**src/rtl/pipeline_hazard_ctrl.sv**
```systemverilog
// -----------------------------------------------------------------------------
// pipeline_hazard_ctrl
//
// Central stall/flush sequencer for the 5-stage RV32 pipeline. Each cycle it
// decides which pipeline registers load and which take a bubble. It also
// launches multi-cycle mul/div ops in EX and waits for them to finish.
//
// Fixed priority in RUN: taken branch, then mul/div launch, then load-use,
// then fetch wait. In MD_WAIT the front of the pipe is frozen until md_done
// arrives or the timeout expires.
//
// Ports:
//   clk, rstn                   clock; synchronous active-low reset
//   id_rs1/id_rs2, id_uses_*    source operands of the instruction in ID
//   ex_rd, ex_is_load           destination and load flag of the EX instruction
//   ex_md_op, ex_branch_taken   EX holds a mul/div op / resolved a taken branch
//   md_done                     one-cycle pulse: mul/div result is valid
//   imem_ready                  fetch data is valid this cycle
//   *_en                        pipeline register load enables
//   *_flush                     load a bubble (NOP) instead of data
//   md_start                    one-cycle pulse that launches the mul/div unit
//   md_timeout                  sticky: a mul/div op hit MD_TIMEOUT
//   stall_cycles                saturating count of cycles with pc_en = 0
//   state                       debug: 0 = RUN, 1 = MD_WAIT
//
// Handshake: md_start is a single-cycle request. The unit answers with a
// single-cycle md_done. There is no backpressure in either direction. A
// missing md_done is covered by the MD_TIMEOUT forced release.
// -----------------------------------------------------------------------------
module pipeline_hazard_ctrl #(
    parameter int MD_TIMEOUT = 64,
    parameter int CNT_W      = 32
) (
    input  logic             clk,
    input  logic             rstn,
    input  logic [4:0]       id_rs1,
    input  logic [4:0]       id_rs2,
    input  logic             id_uses_rs1,
    input  logic             id_uses_rs2,
    input  logic [4:0]       ex_rd,
    input  logic             ex_is_load,
    input  logic             ex_md_op,
    input  logic             ex_branch_taken,
    input  logic             md_done,
    input  logic             imem_ready,
    output logic             pc_en,
    output logic             if_id_en,
    output logic             id_ex_en,
    output logic             ex_mem_en,
    output logic             mem_wb_en,
    output logic             if_id_flush,
    output logic             id_ex_flush,
    output logic             ex_mem_flush,
    output logic             md_start,
    output logic             md_timeout,
    output logic [CNT_W-1:0] stall_cycles,
    output logic             state
);

    typedef enum logic {
        RUN     = 1'b0,
        MD_WAIT = 1'b1
    } state_t;

    // Value of md_cnt during the last permitted MD_WAIT cycle.
    localparam logic [7:0] MD_LAST = 8'(MD_TIMEOUT - 1);

    state_t     st, st_nxt;
    logic [7:0] md_cnt, md_cnt_nxt;
    logic       timeout_set;
    logic       load_use;

    // A load into x0 never creates a dependency.
    assign load_use = ex_is_load && (ex_rd != 5'd0) &&
                      ((id_uses_rs1 && (id_rs1 == ex_rd)) ||
                       (id_uses_rs2 && (id_rs2 == ex_rd)));

    assign state = st;

    always_comb begin
        pc_en        = 1'b1;
        if_id_en     = 1'b1;
        id_ex_en     = 1'b1;
        ex_mem_en    = 1'b1;
        mem_wb_en    = 1'b1;
        if_id_flush  = 1'b0;
        id_ex_flush  = 1'b0;
        ex_mem_flush = 1'b0;
        md_start     = 1'b0;
        st_nxt       = st;
        md_cnt_nxt   = md_cnt;
        timeout_set  = 1'b0;

        if (!rstn) begin
            pc_en        = 1'b0;
            if_id_en     = 1'b0;
            id_ex_en     = 1'b0;
            ex_mem_en    = 1'b0;
            mem_wb_en    = 1'b0;
            if_id_flush  = 1'b1;
            id_ex_flush  = 1'b1;
            ex_mem_flush = 1'b1;
            st_nxt       = RUN;
            md_cnt_nxt   = 8'd0;
        end else begin
            case (st)
                RUN: begin
                    if (ex_branch_taken) begin
                        // A redirect squashes everything younger, including any
                        // md op that is illegally paired with it.
                        if_id_flush = 1'b1;
                        id_ex_flush = 1'b1;
                    end else if (ex_md_op) begin
                        md_start     = 1'b1;
                        pc_en        = 1'b0;
                        if_id_en     = 1'b0;
                        id_ex_en     = 1'b0;
                        ex_mem_flush = 1'b1;
                        st_nxt       = MD_WAIT;
                        md_cnt_nxt   = 8'd0;
                    end else if (load_use) begin
                        // One bubble only: the load moves on to MEM next cycle.
                        pc_en       = 1'b0;
                        if_id_en    = 1'b0;
                        id_ex_flush = 1'b1;
                    end else if (!imem_ready) begin
                        pc_en       = 1'b0;
                        if_id_flush = 1'b1;
                    end
                end
                MD_WAIT: begin
                    if (md_done) begin
                        // A result wins over a coincident timeout.
                        st_nxt     = RUN;
                        md_cnt_nxt = 8'd0;
                    end else if (md_cnt == MD_LAST) begin
                        st_nxt      = RUN;
                        md_cnt_nxt  = 8'd0;
                        timeout_set = 1'b1;
                    end else begin
                        pc_en        = 1'b0;
                        if_id_en     = 1'b0;
                        id_ex_en     = 1'b0;
                        ex_mem_flush = 1'b1;
                        md_cnt_nxt   = md_cnt + 8'd1;
                    end
                end
                default: st_nxt = RUN;
            endcase
        end
    end

    always_ff @(posedge clk) begin
        if (!rstn) begin
            st           <= RUN;
            md_cnt       <= 8'd0;
            md_timeout   <= 1'b0;
            stall_cycles <= '0;
        end else begin
            st     <= st_nxt;
            md_cnt <= md_cnt_nxt;
            if (timeout_set)
                md_timeout <= 1'b1;
            if (!pc_en && (stall_cycles != {CNT_W{1'b1}}))
                stall_cycles <= stall_cycles + CNT_W'(1);
        end
    end

endmodule

```
**config.mk**
```make
export PLATFORM = ihp-sg13g2
export DESIGN_NAME = pipeline_hazard_ctrl
export DESIGN_NICKNAME = d
export VERILOG_FILES = /design/src/rtl/pipeline_hazard_ctrl.sv
export SDC_FILE = /design/constraint.sdc
export NUM_CORES = 1
export LEC_CHECK = 0
export CAP_MARGIN = 40
export CORE_MARGIN = 25
export CORE_UTILIZATION = 57
export CTS_CLUSTER_DIAMETER = 60
export DETAILED_ROUTE_END_ITERATION = 6
export DONT_BUFFER_PORTS = 1
export PLACE_DENSITY = 0.87
export SLEW_MARGIN = 20
export SYNTH_ARGS = -nofsm -noshare
export SYNTH_HDL_FRONTEND = slang
export SYNTH_SLANG_ARGS = --single-unit
```
**constraint.sdc**
```tcl
create_clock -name clk -period 1.72 [get_ports clk]
set_input_delay 0.344 -clock clk [delete_from_list [all_inputs] [get_ports clk]]
set_output_delay 0.344 -clock clk [all_outputs]
set_load 0.03 [all_outputs]
```
-- After elaboration in Yosys (flattened, before gate mapping)
Index checks and enable logic that the tools add are counted.
- reductions and logical operators: 9
- bitwise gates (word level): 1
- eq/ne operators: 6
- $add $sub $neg: 2
- muxes and demuxes: 45
- operator list (kind ; number):
    $mux W1 ; 36
    $add A32 B1 Y32 const B ; 1
    $mux W8 ; 4
    $ne A32 B32 Y1 const B ; 1
    $pmux W8 S2 ; 1
    $eq A5 B5 Y1 ; 2
    $add A8 B1 Y8 const B ; 1
    $eq A8 B6 Y1 const B ; 1
    $pmux W1 S2 ; 4
    $logic_and A1 B1 Y1 ; 5
    $reduce_bool A5 Y1 ; 1
    $ne A2 B2 Y1 const B ; 2
    $reduce_and A2 Y1 ; 1
    $logic_not A1 Y1 ; 1
    $logic_or A1 B1 Y1 ; 1
    $not A1 Y1 ; 1
- bits in registers: 42
- word-level logic and storage cells: 67

-- Depth between registers and ports, before layout
Gate-level depths: netlist (run 1).
- depth after elaboration: 11
- mapped depth: 9
- mapped depth without buffers: 8

-- Worst setup path after synthesis (run 1)
No wires, ideal clock.
- kind: input port to output port
- start point: input port ex_rd[2]
- end point: output port pc_en
- cell stages on the path: 7
- setup slack: 0.079 ns
- arrival time: 1.297 ns
- cell sequence: xor2_1 > nor4_1 > a22oi_1 > or4_1 > nand2_1 > inv_2 > buf_2
- longest elaborated chain between the ends: 9
- elaborated cells on any way between the ends: 13
- RTL lines (what ; RTL line ; RTL):
    from (decl) ; 40 ; input logic [4:0] ex_rd,
    $eq A5 B5 Y1 (on tied branches) ; 75, 76 ;
    $logic_and A1 B1 Y1 (on tied branches) ; 75, 76 ;
    $logic_or A1 B1 Y1 ; 75 ; ((id_uses_rs1 && (id_rs1 == ex_rd)) ||
    $logic_and A1 B1 Y1 (*) ; 74 ; assign load_use = ex_is_load && (ex_rd != 5'd0) &&
    $mux W1 (*) ; 121 ; end else if (load_use) begin
    $mux W1 (*) ; 113 ; end else if (ex_md_op) begin
    $mux W1 (*) ; 108 ; if (ex_branch_taken) begin
    $pmux W1 S2 (*) ; 106 ; case (st)
    $mux W1 (*) ; 94 ; if (!rstn) begin
    to (decl) ; 46 ; output logic pc_en,
Every way passes the cells marked *; elsewhere a longest branch is shown, timed or not.

-- Worst setup path in the final report (run 1)
- start point: register md_cnt[1]
- end point: output port if_id_en
- longest elaborated chain between the ends: 5
- RTL lines (what ; RTL line ; RTL):
    from (decl) ; 69 ; logic [7:0] md_cnt, md_cnt_nxt;
    from (signal assigned) ; 161 ; md_cnt <= md_cnt_nxt;
    $eq A8 B6 Y1 ; 136 ; end else if (md_cnt == MD_LAST) begin
    $mux W1 ; 136 ;
    $mux W1 ; 132 ; if (md_done) begin
    $pmux W1 S2 ; 106 ;
    $mux W1 ; 94 ;
    to (decl) ; 47 ; output logic if_id_en,
Every way passes these cells.

==> impl_metrics.ini, run 1 <==
[status]
status = completed

[clock_network]
numCtsBuffers = 9
clk_latency_ps = 230
clock_path_buffers = 2
cts_root_buffer = buf_4
cts.sinks = 42
cts_tree = built
htreeDepth = 3
clk_pin_slew_ps = 50
cts_hold_buffers = 0

[finish]
multi_input_area_mm2 = 0.002377
n_antenna_cell = 0
syn2layout_area_growth_pct = 20.43
stdcell_count = 403
nNetsFinal = 423
fin_util = 0.7179
drive_above_1_share = 0.1017
nFillCells = 355
ff_latch_area_mm2 = 0.002063

[setup_path]
cp.arrival_ps = 1290
crit_slowest_cell = dfrbpq_2
cp_slowest_stage_delay_ps = 210
worstPathCellList = nand3_1, buf_2, or4_1, a21oi_2, or4_1, buf_2, nor2b_2, buf_8
crit_fanout = 3
critPathKind = register to output pin
start_kind = register
crit_required_ps = 1380
setup.worst_path.start = md_cnt[1]
reg2reg_from = stall_cycles[12]
crit_path_end_kind = output pin
reg2reg_depth = 10

[sta]
final.setup.tns_ps = 0
setup_viol = 0
max_freq_ghz = 0.6133
finalHoldViolCount = 0
max_slew_margin = 0.8823
fin_crit_sh = 0.9479
fin_crit_ps = 1630
tightest_slew_ps = 295.2
drv_fanout = 0
drv_slew = 0
fin_skew_ps = 6.292
grt_setup_unrepaired = yes
hold-worst-slack_ps = 203.0

[detailed_routing]
dr.pass1.iters = 4
drt-total-wl_um = 10150
first_iter_violations = 250
viasPerCell = 5.916
wire_per_inst_um = 25.19
dr_total_vias = 2384
ant_nets = 0
drc = 0

[die]
dieArea_mm2 = 0.01963
tap_cells = 0
rows = 23
start_util = 0.5961
die_x_um = 140.1
fp.dieH_um = 140.1
io_pins = 67
core_mm2 = 0.007762

[logic_synthesis]
ys_types = 33
synth_seq_cells = 42
synthXorXnorAreaFrac = 0.05333
yosys.area.top_type_share = 0.4447
synth-seq-area-share = 0.4447
yosysMostFrequentCell = dfrbpq_1
synth_area_mm2 = 0.004627
yosysTopAreaCell = dfrbpq_1
synth_comb_area_leader = simple AND/OR/NAND/NOR gates
yosys.area_share.simple = 0.2894
syn_inst = 295
synth_flop_cell = dfrbpq_1
synth_compound_area_frac = 0.1204
yosys-top-cells-area = dfrbpq_1, a21oi_1, mux2_1
synthTopCellsByCount = dfrbpq_1, nor2_1, a21oi_1
synth_mux_area_frac = 0.04314
synth.avg_cell_area_um2 = 15.68
yosysWarnings = 1

[hold_path]
hold_start = rstn
hold_path_depth = 1
hp-class = input port to register

[place]
place_inst = 375
numPortBuffers = 0
gp_congestion = 0.6031
hpwlAfterDp_um = 7967

[pwr]
power_density_mw_per_mm2 = 345.1
p_leak_nw = 163.1
ir_worst_vdd_uv = 2496

[grt]
first_global_vias = 2246
grt_overflow = 0
grt_usage = 0.07000
antenna_found_initial = 0
grt_pass1_wl_um = 15080
grt_max_degree = 19

[run]
maxCapViolCount = 0
==> through the flow <==
step	instance area, um2	worst slack, ps	power [mW]
3_3_place_gp	5229	68.65	1.482
4_1_cts	5458	0.8137	1.926
2_1_floorplan	4924	79.45	1.454
3_5_place_dp	5229	-3.533	1.484
5_1_grt	5572	-27.09	1.993
6_report	5572	89.60	1.923
==> cells by family after synthesis <==
group                  after synthesis
flip-flops                          42
XOR/XNOR                            17
AO/OA/AOI/OAI                       55
AND/OR/NAND/NOR                    136
buffers and inverters               33
multiplexers                        11
other                                1
==> layout by cell type (no fill, tap or decap), types with 2 or more instances in the layout <==
cell type,netlist,final
tiehi,1,42
and2_1,15,15
nand3_1,18,18
buf_4,2,10
xnor2_1,5,5
buf_1,9,53
or3_1,4,4
mux2_1,11,11
nand2_1,15,14
and4_1,5,5
a21oi_2,4,6
and3_1,7,7
nor2b_1,5,4
nor2_1,24,24
dfrbpq_1,42,39
buf_8,0,4
nor4_2,1,2
a21oi_1,23,21
nor3_2,3,3
buf_2,1,6
and3_2,3,3
o21ai_1,18,18
dfrbpq_2,0,3
nand3b_1,2,2
nor3_1,7,7
nand4_1,17,17
or4_1,3,3
xor2_1,12,12
nor4_1,5,4
a21o_1,8,8
inv_1,20,26
==> worst paths after layout <==
path | slack [ps] | end
min reg2reg | 350 | md_cnt[2]
max reg2reg | 90 | stall_cycles[19]
min | 200 | stall_cycles[30]
max | 90 | if_id_en
==> where the power goes <==
part	internal [mW]	switching, mW	total (mW)
sequential	1.33	0.00485	1.34
combinational	0.0493	0.0963	0.146
clock	0.203	0.239	0.442
==> sequential cells by signal, summed over array words and instances (netlist names) <==
register and count:
md_cnt 8, stall_cycles 32, md_timeout 1, state 1
==> critical path: cells and delay by family (launching register included) <==
family,cells,cell delay [ps]
AO/OA/AOI/OAI,1,80
buffers and inverters,3,280
flip-flops,1,210
AND/OR/NAND/NOR,4,490
==> final cells by class <==
class,instances,share of cell area
multi-input combinational,219,0.4266
sequential,42,0.3702
timing repair buffer,64,0.09834
tie,42,0.05471
clock buffer,9,0.02345
inverter,21,0.02084
clock inverter,6,0.005861
==> repair_timing <==
item                       in CTS  in global routing
cloned                          0                  0
setup endpoints to repair       4                 21
pin swaps                       4                  9
setup buffers                   4                  9
resized for setup               7                 11
==> per-layer routing <==
metal	global-route usage	share of wire	wire, um	vias to the layer above
Metal5	0	0	0	-
Metal4	0	0.035	353	0
Metal3	0.1029	0.42	4241	73
Metal2	0.1872	0.55	5558	1063
Metal1	-	-	-	1248
(Power assumes the default switching activity.)
==> run 2: changes to the inputs <==
Settings changed: RECOVER_POWER from default to 100.
==> run 2 against run 1 <==
Against the previous run: die area unchanged; critical path type is now register to register; maximum frequency decreased by 1.6%; sequential power about the same; flip-flop and latch count unchanged; clock power about the same; largest cell class unchanged; final cell count unchanged; critical path depth increased by 2; global-route usage unchanged; total power decreased by 0.12%; clock-buffer cell count unchanged; combinational power about the same; setup slack got worse by 26 ps.
==> impl_metrics.ini, run 2 (synthesis gave the netlist of run 1 again) <==
[status]
status = completed

[clock_network]
clk_pin_slew_ps = 50
htreeDepth = 3
clock_path_buffers = 2
numCtsBuffers = 9
cts_tree = built
cts_hold_buffers = 0
cts.sinks = 42
clk_latency_ps = 230
cts_root_buffer = buf_4

[detailed_routing]
wire_per_inst_um = 25.17
ant_nets = 0
drt-total-wl_um = 10150
dr.pass1.iters = 4
viasPerCell = 5.950
first_iter_violations = 247
drc = 0
dr_total_vias = 2398

[setup_path]
start_kind = register
crit_required_ps = 1820
critPathKind = register to register
crit_path_end_kind = register
worstPathCellList = and4_1, and4_1, nand3_1, buf_1, nor3_2, a221oi_1, buf_2, buf_8, a21o_1, a21oi_1
cp.arrival_ps = 1750
crit_fanout = 7
reg2reg_from = stall_cycles[12]
crit_slowest_cell = and4_1
reg2reg_depth = 10
rrSetupSlack_ps = 60
path_common_cell = and4_1
cp_slowest_stage_delay_ps = 230
r2r-end = stall_cycles[19]

[grt]
grt_pass1_wl_um = 15080
metal3_usage = 0.1029
first_global_vias = 2246
metal4_usage = 0
gr-usage-metal2 = 0.1872
top_usage_layer = Metal2
grt_usage = 0.07000
grt_max_degree = 19
grt_overflow = 0
antenna_found_initial = 0

[run]
maxCapViolCount = 0

[die]
rows = 23
start_util = 0.5961
tap_cells = 0
io_pins = 67
die_x_um = 140.1
core_mm2 = 0.007762
dieArea_mm2 = 0.01963
fp.dieH_um = 140.1

[pwr]
p_leak_nw = 163.7
power_density_mw_per_mm2 = 345.1
ir_worst_vdd_uv = 2496

[finish]
final_cell_mix = buf_1, tiehi, dfrbpq_1, inv_1, nor2_1
nNetsFinal = 423
top_register = stall_cycles
largest_reg_flops = 32
reg_top3 = stall_cycles: 32 flops, md_cnt: 8 flops
fin_area_mm2 = 0.005565
ff_latch_area_mm2 = 0.002063
layout.cells.most_common = buf_1
multi_input_area_mm2 = 0.002377
syn2layout_area_growth_pct = 20.27
n_antenna_cell = 0
drive_above_1_share = 0.09926
nFillCells = 354

[place]
numPortBuffers = 0
gp_congestion = 0.6031
placed_cell_area_mm2 = 0.005229
pre_cts_slack_ps = -3.533
hpwlAfterDp_um = 7967

[sta]
max_slew_margin = 0.8828
setup_viol = 0
finalHoldViolCount = 0
grt_setup_unrepaired = yes
fin_crit_sh = 0.9631
tightest_slew_ps = 293.9
drv_fanout = 0
max_freq_ghz = 0.6037
fin_skew_ps = 6.736
final.setup.worst_slack_ps = 63.42
drv_slew = 0
fin_crit_ps = 1657

[hold_path]
hold_path_depth = 1
hp-class = input port to register
min_to = stall_cycles[30]
hold_start = rstn
==> run 2: cell types whose count changed in the layout (fill, tap and decap cells not counted) <==
| cell | before | now |
|---|---|---|
| buf_1 | 53 | 54 |
| buf_4 | 10 | 9 |
==> run 2: how the worst max path moves through the flow <==
stage	from	endpoint	slack, ps
3_5_place_dp	ex_rd[2]	stall_cycles[21]	-4
2_1_floorplan	ex_rd[2]	pc_en	80
4_1_cts	md_cnt[0]	if_id_en	0.8
5_1_grt	md_cnt[1]	if_id_en	-30
3_3_place_gp	ex_rd[2]	stall_cycles[21]	70
6_report	stall_cycles[12]	stall_cycles[19]	60
==> run 2: cell type report <==
cell class              count  area share
flip-flops and latches     42      0.3707
clock buffers               9     0.02348
tie cells                  42     0.05478
inverters                  21     0.02087
clock inverters             6    0.005869
repair buffers             64     0.09716
multi-input cells         219      0.4271
==> run 2: report_power, final <==
part	switching [mW]	total, mW	internal, mW
sequential	0.00488	1.34	1.33
clock	0.236	0.439	0.203
combinational	0.0964	0.146	0.0493
==> run 2: metal layers <==
layer / routed length (um) / vias to the layer above
Metal5: 7 / -
Metal4: 353 / 2
Metal3: 4258 / 71
Metal2: 5525 / 1074
Metal1: - / 1251
==> run 2: timing repair <==
action                     4_1_cts  5_1_grt
pin swaps                        4        9
gates resized for setup          7       11
setup endpoints to repair        4       21
setup buffers                    4        9
==> run 2: critical path: cells and delay by family (launching register included) <==
family | cells | cell delay (ps)
simple gates | 4 | 660
flops | 1 | 200
buf+inv | 3 | 360
compound gates | 3 | 300
==> run 2: metrics by stage <==
step	utilization	total power, mW	TNS (ps)	hold slack, ps	std cells
finish	0.7169	1.920	0	204.8	403
global route	0.7169	1.993	-45.46	195.3	403
CTS	0.7031	1.926	0	201.9	394
detailed placement	0.6737	1.484	-3.533	340.9	375
global placement	0.6737	1.482	0	324.8	375
floorplan	-	1.454	0	309.4	336
==> run 3: changes to the inputs <==
Settings changed: MAX_ROUTING_LAYER from default to Metal4.
==> run 3 against run 2 <==
Against the previous run: die area unchanged; final cell count unchanged; largest cell class unchanged; combinational power about the same; first-iteration DRC count increased by 9.7%; maximum frequency increased by 1.3%; flip-flop and latch count unchanged; hold slack got worse by 1.1 ps; highest routed layer is now Metal4; clock skew decreased by 0.98 ps; global-route usage increased by 2.7 points; non-clock buffer count unchanged; sequential power about the same; via count increased by 0.33%.
==> impl_metrics.ini, run 3 (synthesis gave the netlist of run 1 again) <==
[setup_path]
cp_slowest_stage_delay_ps = 230
path_common_cell = and4_1
worstPathCellList = and4_1, and4_1, nand3_1, buf_4, nor3_2, a221oi_1, buf_2, buf_8, a21o_1, a21oi_1
reg2reg_from = stall_cycles[12]
rrSetupSlack_ps = 90
path_delay_family = simple AND/OR/NAND/NOR gates
crit_path_end_kind = register
crit_fanout = 7
crit_required_ps = 1820
crit_slowest_cell = and4_1
reg2reg_depth = 10
worst-path-buf-inv = 3
crit_cells = 10
cp.arrival_ps = 1730
start_kind = register
r2r-end = stall_cycles[19]
critPathKind = register to register

[die]
io_pins = 67
core_mm2 = 0.007762
fp.dieH_um = 140.1
rows = 23
start_util = 0.5961
dieArea_mm2 = 0.01963
tap_cells = 0
die_x_um = 140.1

[detailed_routing]
first_iter_violations = 271
viasPerCell = 5.970
drt-total-wl_um = 10120
ant_nets = 0
drc = 0
dr.pass1.iters = 4
dr_total_vias = 2406
wire_per_inst_um = 25.12

[finish]
multi_input_area_mm2 = 0.002377
final_cell_mix = buf_1, tiehi, dfrbpq_1, inv_1, nor2_1
layout.cells.most_common = buf_1
syn2layout_area_growth_pct = 20.43
largest_reg_flops = 32
nFillCells = 355
reg_top3 = stall_cycles: 32 flops, md_cnt: 8 flops
drive_above_1_share = 0.1017
n_antenna_cell = 0
nNetsFinal = 423
ff_latch_area_mm2 = 0.002063
top_register = stall_cycles
fin_util = 0.7179

[grt]
grt_pass1_wl_um = 15130
antenna_found_initial = 0
grt_overflow = 0
first_global_vias = 2243
grt_usage = 0.09714
grt_max_degree = 19

[clock_network]
clk_pin_slew_ps = 50
clk_latency_ps = 230
clock_path_buffers = 2
cts.sinks = 42
numCtsBuffers = 9
cts_root_buffer = buf_4
htreeDepth = 3
cts_tree = built

[sta]
setup_viol = 0
fin_skew_ps = 5.753
final.setup.worst_slack_ps = 85.04
tightest_slew_ps = 301.4
max_freq_ghz = 0.6116
grt_setup_unrepaired = yes
drv_fanout = 0
hold-worst-slack_ps = 203.7
max_slew_margin = 0.8798
finalHoldViolCount = 0
fin_crit_sh = 0.9506
drv_slew = 0
final.setup.tns_ps = 0
fin_crit_ps = 1635

[place]
numPortBuffers = 0
hpwlAfterDp_um = 7967
gp_congestion = 0.7566
pre_cts_slack_ps = -3.533

[pwr]
power_density_mw_per_mm2 = 345.2
combinationalPowerShare = 0.075
seq_power_share = 0.694
ir_worst_vdd_uv = 2496
p_leak_nw = 163.1
p_switching_uw = 340.8
p_int_mw = 1.583
swShare = 0.1772
power_frac_clock = 0.230

[hold_path]
min_to = stall_cycles[30]
hold_path_depth = 1
hp-class = input port to register
hold_start = rstn

[run]
maxCapViolCount = 0

[status]
status = completed
## run 3: cell types whose count changed in the layout (fill, tap and decap cells not counted)
cell and delta:
buf_4 +1, buf_1 -1
## run 3: worst max path at each step
| stage | start | end | slack [ps] |
|---|---|---|---|
| finish | stall_cycles[12] | stall_cycles[19] | 90 |
| global route | md_cnt[1] | if_id_en | -30 |
| CTS | md_cnt[0] | if_id_en | 0.8 |
| detailed placement | ex_rd[2] | stall_cycles[21] | -4 |
| global placement | ex_rd[2] | stall_cycles[21] | 70 |
| floorplan | ex_rd[2] | pc_en | 80 |
## run 3: power by group through the flow
stage | registers (mW) | logic [mW] | clock network [mW]
floorplan | 1.36 | 0.0894 | 0
global placement | 1.35 | 0.130 | 0
detailed placement | 1.35 | 0.132 | 0
CTS | 1.33 | 0.135 | 0.457
global route | 1.33 | 0.159 | 0.501
finish | 1.34 | 0.145 | 0.443
## run 3: final cells by class
class / count / share of cell area
multi-input cells: 219 / 0.4266
flip-flops and latches: 42 / 0.3702
repair buffers: 64 / 0.09834
inverters: 21 / 0.02084
clock inverters: 6 / 0.005861
tie cells: 42 / 0.05471
clock buffers: 9 / 0.02345
## run 3: what timing repair did
| action | CTS | global route |
|---|---|---|
| pin swaps | 4 | 9 |
| hold buffers | 0 | 0 |
| endpoints found under the setup margin | 4 | 21 |
| setup buffers | 4 | 9 |
| resized for setup | 7 | 11 |
| hold endpoints to repair | 0 | 0 |
## run 3: through the flow
step	area, um2	power [mW]	std cells
floorplan	4924	1.454	336
detailed placement	5229	1.484	375
CTS	5458	1.926	394
global placement	5229	1.482	375
finish	5572	1.924	403
global route	5572	1.993	403
## run 3: metal layers
metal	track usage	vias up	routed length (um)
Metal1	-	1249	-
Metal2	0.1868	1089	5577
Metal3	0.1029	68	4248
Metal4	0	0	298
Metal5	-	-	0
